==> config.mk <==
export PLATFORM = asap7
export DESIGN_NAME = vga_scan_timing
export DESIGN_NICKNAME = d
export VERILOG_FILES = /design/src/rtl/vga_scan_timing.sv
export SDC_FILE = /design/constraint.sdc
export NUM_CORES = 1
export LEC_CHECK = 0
export ABC_AREA = 1
export BUFFER_PORTS_ARGS = -buffer_cell BUFx4_ASAP7_75t_R
export CAP_MARGIN = 20
export CORE_AREA = 1 1 14.5 14.7
export CORNER = WC
export CTS_BUF_LIST = BUFx4_ASAP7_75t_R BUFx8_ASAP7_75t_R
export DETAILED_ROUTE_END_ITERATION = 8
export DIE_AREA = 0 0 15.5 15.7
export GPL_ROUTABILITY_DRIVEN = 1
export PLACE_DENSITY = 0.46
export SLEW_MARGIN = 20
export SYNTH_ARGS = -nofsm -noshare
export SYNTH_HDL_FRONTEND = slang
export SYNTH_SLANG_ARGS = --single-unit
==> constraint.sdc <==
# times in ps, capacitances in fF
create_clock -name i_clk -period 460 [get_ports i_clk]
set_clock_uncertainty 5 [all_clocks]
set_input_delay 23 -clock i_clk [delete_from_list [all_inputs] [get_ports i_clk]]
set_output_delay 23 -clock i_clk [all_outputs]
set_load 5 [all_outputs]
==> src/rtl/vga_scan_timing.sv <==
`default_nettype none
// ============================================================================
//  Module   : vga_scan_timing
//  Purpose  : VGA raster timing generator. Produces pixel coordinates for the
//             renderer chain, takes the combined colour back in the same cycle,
//             and registers colour together with HS/VS/BLANK_N so every pin
//             leaves on the same clock edge. A frame-start strobe marks (0,0)
//             so upstream logic can update shape parameters.
//  Ports    : i_clk, i_rst_n (sync, active-low), i_en (advance / freeze)
//             i_pix_R/G/B   colour for the current o_VGA_X/o_VGA_Y
//             o_VGA_X/Y     current visible coordinate (0 outside active)
//             o_active      current position is visible (combinational)
//             o_VGA_R/G/B, o_VGA_HS, o_VGA_VS, o_VGA_BLANK_N  registered pins
//             o_VGA_SYNC_N  tied low
//             o_frame_start one-cycle strobe while (0,0) is issued
//  Revision : 1.0  initial release
// ============================================================================
module vga_scan_timing #(
  parameter int   H_ACTIVE = 640,
  parameter int   H_FRONT  = 16,
  parameter int   H_SYNC   = 96,
  parameter int   H_BACK   = 48,
  parameter int   V_ACTIVE = 480,
  parameter int   V_FRONT  = 10,
  parameter int   V_SYNC   = 2,
  parameter int   V_BACK   = 33,
  parameter logic SYNC_POL = 1'b0
) (
  input  logic        i_clk,
  input  logic        i_rst_n,
  input  logic        i_en,
  input  logic [7:0]  i_pix_R,
  input  logic [7:0]  i_pix_G,
  input  logic [7:0]  i_pix_B,
  output logic [10:0] o_VGA_X,
  output logic [10:0] o_VGA_Y,
  output logic        o_active,
  output logic [7:0]  o_VGA_R,
  output logic [7:0]  o_VGA_G,
  output logic [7:0]  o_VGA_B,
  output logic        o_VGA_HS,
  output logic        o_VGA_VS,
  output logic        o_VGA_BLANK_N,
  output logic        o_VGA_SYNC_N,
  output logic        o_frame_start
);

  localparam int H_TOTAL = H_ACTIVE + H_FRONT + H_SYNC + H_BACK;
  localparam int V_TOTAL = V_ACTIVE + V_FRONT + V_SYNC + V_BACK;

  // Phase boundaries as 11-bit constants so all comparisons are width-matched.
  localparam logic [10:0] H_LAST     = 11'(H_TOTAL - 1);
  localparam logic [10:0] H_ACT_END  = 11'(H_ACTIVE);
  localparam logic [10:0] H_SYNC_BEG = 11'(H_ACTIVE + H_FRONT);
  localparam logic [10:0] H_SYNC_END = 11'(H_ACTIVE + H_FRONT + H_SYNC);
  localparam logic [10:0] V_LAST     = 11'(V_TOTAL - 1);
  localparam logic [10:0] V_ACT_END  = 11'(V_ACTIVE);
  localparam logic [10:0] V_SYNC_BEG = 11'(V_ACTIVE + V_FRONT);
  localparam logic [10:0] V_SYNC_END = 11'(V_ACTIVE + V_FRONT + V_SYNC);

  // Counters are 11 bits wide; larger timings cannot be represented.
  if (H_TOTAL > 2047) begin : g_h_total_check
    $error("vga_scan_timing: H_TOTAL exceeds 2047");
  end
  if (V_TOTAL > 2047) begin : g_v_total_check
    $error("vga_scan_timing: V_TOTAL exceeds 2047");
  end

  typedef enum logic [1:0] {
    PH_ACTIVE = 2'd0,
    PH_FRONT  = 2'd1,
    PH_SYNC   = 2'd2,
    PH_BACK   = 2'd3
  } phase_e;

  function automatic phase_e h_phase_of(input logic [10:0] cnt);
    if (cnt < H_ACT_END)       return PH_ACTIVE;
    else if (cnt < H_SYNC_BEG) return PH_FRONT;
    else if (cnt < H_SYNC_END) return PH_SYNC;
    else                       return PH_BACK;
  endfunction

  function automatic phase_e v_phase_of(input logic [10:0] cnt);
    if (cnt < V_ACT_END)       return PH_ACTIVE;
    else if (cnt < V_SYNC_BEG) return PH_FRONT;
    else if (cnt < V_SYNC_END) return PH_SYNC;
    else                       return PH_BACK;
  endfunction

  logic [10:0] h_cnt_q, h_cnt_d;
  logic [10:0] v_cnt_q, v_cnt_d;
  phase_e      h_phase_q, v_phase_q;
  logic [7:0]  r_q, g_q, b_q;
  logic        hs_q, vs_q, blank_n_q;
  logic        w_active;

  // Next position: the line counter wraps every H_TOTAL clocks and only then
  // is the frame counter allowed to step.
  always_comb begin
    h_cnt_d = h_cnt_q;
    v_cnt_d = v_cnt_q;
    if (i_en) begin
      if (h_cnt_q == H_LAST) begin
        h_cnt_d = 11'd0;
        if (v_cnt_q == V_LAST) v_cnt_d = 11'd0;
        else                   v_cnt_d = v_cnt_q + 11'd1;
      end else begin
        h_cnt_d = h_cnt_q + 11'd1;
      end
    end
  end

  // Phase registers always describe the current counter values: they are
  // loaded from the phase of the next count, so they never lag by a cycle.
  assign w_active = (h_phase_q == PH_ACTIVE) && (v_phase_q == PH_ACTIVE);

  always_ff @(posedge i_clk) begin
    if (!i_rst_n) begin
      h_cnt_q   <= 11'd0;
      v_cnt_q   <= 11'd0;
      h_phase_q <= h_phase_of(11'd0);
      v_phase_q <= v_phase_of(11'd0);
      r_q       <= 8'd0;
      g_q       <= 8'd0;
      b_q       <= 8'd0;
      blank_n_q <= 1'b0;
      hs_q      <= ~SYNC_POL;
      vs_q      <= ~SYNC_POL;
    end else if (i_en) begin
      h_cnt_q   <= h_cnt_d;
      v_cnt_q   <= v_cnt_d;
      h_phase_q <= h_phase_of(h_cnt_d);
      v_phase_q <= v_phase_of(v_cnt_d);
      // Colour and syncs are captured on the same edge so the pins stay
      // mutually aligned one clock after the coordinate was issued.
      r_q       <= w_active ? i_pix_R : 8'd0;
      g_q       <= w_active ? i_pix_G : 8'd0;
      b_q       <= w_active ? i_pix_B : 8'd0;
      blank_n_q <= w_active;
      hs_q      <= (h_phase_q == PH_SYNC) ? SYNC_POL : ~SYNC_POL;
      vs_q      <= (v_phase_q == PH_SYNC) ? SYNC_POL : ~SYNC_POL;
    end
  end

  assign o_active      = w_active;
  assign o_VGA_X       = w_active ? h_cnt_q : 11'd0;
  assign o_VGA_Y       = w_active ? v_cnt_q : 11'd0;
  assign o_frame_start = (h_cnt_q == 11'd0) && (v_cnt_q == 11'd0) && i_en;

  assign o_VGA_R       = r_q;
  assign o_VGA_G       = g_q;
  assign o_VGA_B       = b_q;
  assign o_VGA_HS      = hs_q;
  assign o_VGA_VS      = vs_q;
  assign o_VGA_BLANK_N = blank_n_q;
  assign o_VGA_SYNC_N  = 1'b0;

endmodule
`default_nettype wire

==> flow_metrics.tcl, run 1 <==
set metrics [dict create \
    outcome "complete, no violations" \
    worstSetupStartpointType "flip-flop" \
    grt_max_degree 37 \
    postRouteAntennaNets 0 \
    fin_setup_tns_ps 0 \
    htreeDepth 2 \
    synthTopCellsByCount "INVx1 (55), DFFHQNx1 (53), NOR2x1 (49)" \
    min_to "h_cnt_q[9]" \
    cts_tree "built" \
    yosys-top-cells-area "DFFHQNx1 (35%), NOR2x1 (9.6%), AND2x2 (7.2%)" \
    drt-pass1-iter-count 3 \
    synth.distinct_cells 32 \
    dp.cells 566 \
    synthCells 368 \
    grt_setup_unrepaired "yes" \
    synth_seq_cells 53 \
    critPathMaxFanout 4 \
    drive_above_1_share_pct 47.2 \
    synth.net_count 395 \
    grt.overflow.total 0 \
    clock_sinks 53 \
    ir_drop_v 0.00126 \
    grtUsageTotal_pct 5.36 \
    synthesis.area_sq_um 44.7 \
    drc 0 \
    grt_pass1_vias 3252 \
    criticalPathCategory "reg -> reg" \
    synth_async_sr_flop_share_pct 0 \
    port_buffers 77 \
    endpoint_kind "flip-flop" \
    p_per_area_mw_per_mm2 3440 \
    ys_seq_area_share_pct 34.6 \
    fmax_mhz 2210 \
    dr.first_iter.drc_count 51 \
    cts-root-buf "BUFx4" \
    grt_pass1_wl_mm 1.65 \
    dp_hpwl_microns 814 \
    avgRoutedWirePerCell_microns 1.71 \
    synthToLayoutAreaGrowth_pct 37.3 \
    m3_usage_pct 9.58 \
    yosysMostFrequentCell "INVx1" \
    p_leak_nw 896 \
    start_util_pct 24.6 \
    wl_mm 1.06 \
    period_minus_slack_ps 452 \
    dieWidth_microns 15.5 \
    synth_largest_area_cell "DFFHQNx1" \
    finalCritPeriodShare_pct 98.2 \
    r2r-start "h_cnt_q[2]" \
    slew_headroom_pct 43.5 \
    yosys_warnings 1 \
    syn_area_per_cell_sq_um 0.121 \
    die_h_microns 15.7 \
    vias 3397 \
    path_cells "INVx2 -> NAND2x2 -> NOR2x2 -> NAND3x2 -> BUFx3 -> NOR3x1 -> OAI21x1 -> BUFx2 -> OR2x2 -> AND3x1 -> AOI21x1" \
    vias_per_cell 5.49 \
    die_area_sq_um 243 \
    crit_path_top_delay_cell "DFFHQNx1" \
    r2r_end "v_phase_q[1]" \
    rrSetupSlack_ps 8 \
    ff2ff_path_depth 11 \
    clk_pin_slew_ps 46 \
    hold_path_depth 3 \
    num_antenna_cells 0 \
    netlist.area_leader.share_pct 34.6 \
    max_stage_delay_ps 109 \
    final-hold-violation-count 0 \
    gp_congestion 0.536 \
    grt-busiest-layer "M2" \
    setup_viol 0 \
    numCtsBuffers 5 \
    cp.arrival_ps 535 \
    design.core.area_sq_um 182 \
    io_pins 79 \
    maxCapViolations 0 \
    slew_viol_final 0 \
    gr-usage-m4_pct 1.75 \
    clock_latency_ps 88 \
    num_rows 50 \
    m2_usage_pct 13.3 \
    hp-start "i_rst_n" \
    synthFlopType "DFFHQNx1" \
    required_ps 544 \
    final_core_util_pct 33.8 \
    clockBufferDepth 2 \
    final_nets 545 \
    worst_slew_pin_slew_ps 181 \
    min_path_type "in -> reg" \
    finalNonFillerCells 619 \
]
==> stage by stage <==
| step | hold WS (ps) | power (W) | instance area (sq um) | setup slack, ps |
|---|---|---|---|---|
| final | 8.41 | 0.000211 | 61.3 | 8.10 |
| after global routing | 6.47 | 0.000219 | 61.3 | -10.0 |
| after CTS | 6.00 | 0.000214 | 59.7 | 0.0254 |
| after detailed placement | 83.1 | 0.000157 | 56.9 | 1.30 |
| after global placement | 83.2 | 0.000157 | 56.9 | 1.07 |
| after floorplan | 55.3 | 0.000143 | 44.7 | -2.49 |
==> metal layers <==
metal,up-vias,wire [microns]
M1,1453,-
M2,1782,498
M3,135,452
M4,27,79
M5,0,30
M6,0,0
M7,-,0
==> kinds of logic after synthesis <==
logic type / synth area share, %
AOI/OAI and AO/OA: 15.0
other: 0.0979
DFF: 34.6
buffers and inverters: 9.30
xor gates and xnor gates: 1.80
and+or+nand+nor: 39.2
==> sequential cells by signal (all words and copies together), names as in the netlist <==
register / flops
o_VGA_B: 8
o_VGA_VS: 1
v_cnt_q: 11
h_phase_q: 2
o_VGA_HS: 1
h_cnt_q: 11
v_phase_q: 2
o_VGA_R: 8
o_VGA_BLANK_N: 1
o_VGA_G: 8
==> cell usage in the layout, fill, tap and decap left out, drive strengths merged, types with 9 or more instances in the layout <==
master,instances
AO22,23
NOR2,56
DFFHQN,53
BUF,167
INV,62
AND3,16
NOR3,9
AO21,13
AND2,40
NAND2,33
AOI21,10
==> power breakdown <==
group	leakage (nW)	internal, W	total [W]	switching, W
clock network	12.7	0.0000203	0.0000561	0.0000358
logic	744	0.0000203	0.0000423	0.0000213
registers	140	0.000111	0.000113	0.00000149
==> area by class of cell <==
class | count | area (sq um)
Clock inverter | 2 | 0.175
Inverter | 60 | 2.73
Multi-Input combinational cell | 236 | 25.2
Fill cell | 915 | 120
Sequential cell | 53 | 15.5
Timing Repair Buffer | 161 | 14.2
Tap cell | 100 | 2.92
Tie cell | 1 | 0.0437
Clock buffer | 6 | 0.612
==> critical path: cells and delay by family, from the launching register on <==
family / cells / cell delay (ps)
buf+inv: 3 / 107
flops: 1 / 109
simple gates: 6 / 183
compound gates: 2 / 46
==> worst max-delay path by stage <==
stage | end | from | cells past startpoint | slack (ps)
finish | v_phase_q[1] | h_cnt_q[2] | 11 | 8
global route | v_phase_q[0] | h_cnt_q[5] | 12 | -10
global placement | v_phase_q[0] | h_cnt_q[3] | 12 | 1
detailed placement | v_phase_q[0] | h_cnt_q[3] | 12 | 1
CTS | v_phase_q[0] | h_cnt_q[3] | 12 | 0.03
floorplan | h_phase_q[1] | h_cnt_q[0] | 11 | -2
==> what timing repair did <==
item	in CTS	in global routing
setup endpoints to repair	17	19
gates cloned	0	0
gates resized for setup	3	7
endpoints found under the hold margin	32	0
pin swaps	1	18
hold buffers	26	0
setup buffers	1	18
Note: power is estimated with default switching activity, not from simulation.
==> inputs of run 2 (changes only) <==
CORE_AREA = 1.5 1.5 15 15.2   (was 1 1 14.5 14.7)
DIE_AREA = 0 0 16.5 16.7   (was 0 0 15.5 15.7)
==> flow_metrics.tcl, run 2 (synthesis results as in run 1) <==
set metrics [dict create \
    ir_drop_v 0.00116 \
    vias_per_cell 5.53 \
    period_minus_slack_ps 453 \
    finalCritPeriodShare_pct 98.5 \
    die_h_microns 16.7 \
    clockBufferDepth 2 \
    fin_setup_tns_ps 0 \
    p_per_area_mw_per_mm2 3460 \
    cts_tree "built" \
    design.core.area_sq_um 182 \
    htreeDepth 2 \
    final_nets 536 \
    slew_headroom_pct 34.9 \
    rrSetupSlack_ps 7 \
    cts-root-buf "BUFx4" \
    reg_top3 "h_cnt_q (11), v_cnt_q (11)" \
    required_ps 521 \
    io_pins 79 \
    grt_pass1_vias 3222 \
    cp.arrival_ps 514 \
    drive_above_1_share_pct 46.5 \
    setup_viol 0 \
    worstSetupStartpointType "flip-flop" \
    clock_latency_ps 88 \
    worst_slew_pin_slew_ps 208 \
    endpoint_kind "flip-flop" \
    grt_pass1_wl_mm 1.67 \
    drt-pass1-iter-count 2 \
    start_util_pct 24.6 \
    numCtsBuffers 5 \
    regArea_sq_um 15.5 \
    layout_commonest_cell "BUFx4" \
    min_path_type "in -> reg" \
    avgRoutedWirePerCell_microns 1.77 \
    clock_sinks 53 \
    port_buffers 77 \
    critPathMaxFanout 4 \
    maxCapViolations 0 \
    num_rows 50 \
    die_area_sq_um 276 \
    gp_congestion 0.529 \
    dieWidth_microns 16.5 \
    drc 0 \
    dp_hpwl_microns 825 \
    dr.first_iter.drc_count 39 \
    p_leak_nw 883 \
    grtUsageTotal_pct 4.77 \
    nFillCells 854 \
    mostFrequentLayoutCells "BUFx4 (82), BUFx2 (68), INVx1 (55), DFFHQNx1 (53), NOR2x1 (48)" \
    criticalPathCategory "reg -> reg" \
    grt_setup_unrepaired "yes" \
    grt_max_degree 37 \
    slew_viol_final 0 \
    total_power_w 0.000211 \
    num_antenna_cells 0 \
    vias 3371 \
    synthToLayoutAreaGrowth_pct 36.3 \
    grt.overflow.total 0 \
    postRouteAntennaNets 0 \
    outcome "complete, no violations" \
    clk_pin_slew_ps 46 \
    multi_input_area_sq_um 25.4 \
    fmax_mhz 2210 \
    final-hold-violation-count 0 \
    wl_mm 1.08 \
]
## run 2: final timing paths
check | from | to | cells past startpoint
setup / recovery | h_cnt_q[2] | h_phase_q[0] | 11
setup reg to reg | h_cnt_q[2] | h_phase_q[0] | 11
hold / removal | i_rst_n | h_cnt_q[2] | 3
hold reg to reg | v_phase_q[0] | v_phase_q[0] | 3
## run 2: per-stage QoR
step | util (%) | hold slack, ps | worst slack [ps] | cell area (sq um) | std cells
floorplan | - | 55.3 | -2.49 | 44.7 | 368
global placement | 31.2 | 83.0 | 6.25 | 56.7 | 563
detailed placement | 31.2 | 83.2 | 2.87 | 56.7 | 563
CTS | 33.2 | 4.25 | 0.341 | 60.2 | 605
global route | 33.5 | 4.44 | -18.0 | 60.9 | 610
finish | 33.5 | 8.53 | 6.76 | 60.9 | 610
## run 2: area by class of cell
type	count	share of cell area [%]
inverters	60	4.46
clock inverters	2	0.287
tie cells	1	0.0719
repair buffers	152	22.3
well taps	100	4.79
clock buffers	6	1.01
flip-flops and latches	53	25.4
multi-input cells	236	41.7
## run 2: report_power, final
group	internal, W	switching (W)	leakage [nW]	total, W
combinational	0.0000202	0.0000215	730	0.0000424
sequential	0.000111	0.00000150	140	0.000113
clock	0.0000204	0.0000351	12.7	0.0000555
total	0.000152	0.0000581	883	0.000211
## run 2: worst max-delay path, cell delays in order, from the launching register on
cell      delay (ps)
DFFHQNx1         111
INVx2             28
NAND2x2           31
NOR2x2            28
AND2x4            35
NAND2x2           21
NOR2x2            27
AND2x4            34
XOR2x2            47
NAND2x2           22
NOR2x2            21
AOI21x1           18
## run 2: repair_timing
item	in CTS	in global routing
endpoints found under the hold margin	34	0
endpoints found under the setup margin	24	16
pin swaps	9	8
setup buffers	8	5
gates resized for setup	6	6
hold buffers	26	0
cloned	0	0
## run 2: metal layers
metal / track usage, % / wire, microns / vias up
M3: 8.16 / 444 / 151
M5: 1.28 / 24 / 0
M7: 0 / 0 / -
M1: - / - / 1434
M2: 12.2 / 490 / 1759
M6: 0 / 0 / 0
M4: 1.88 / 118 / 27
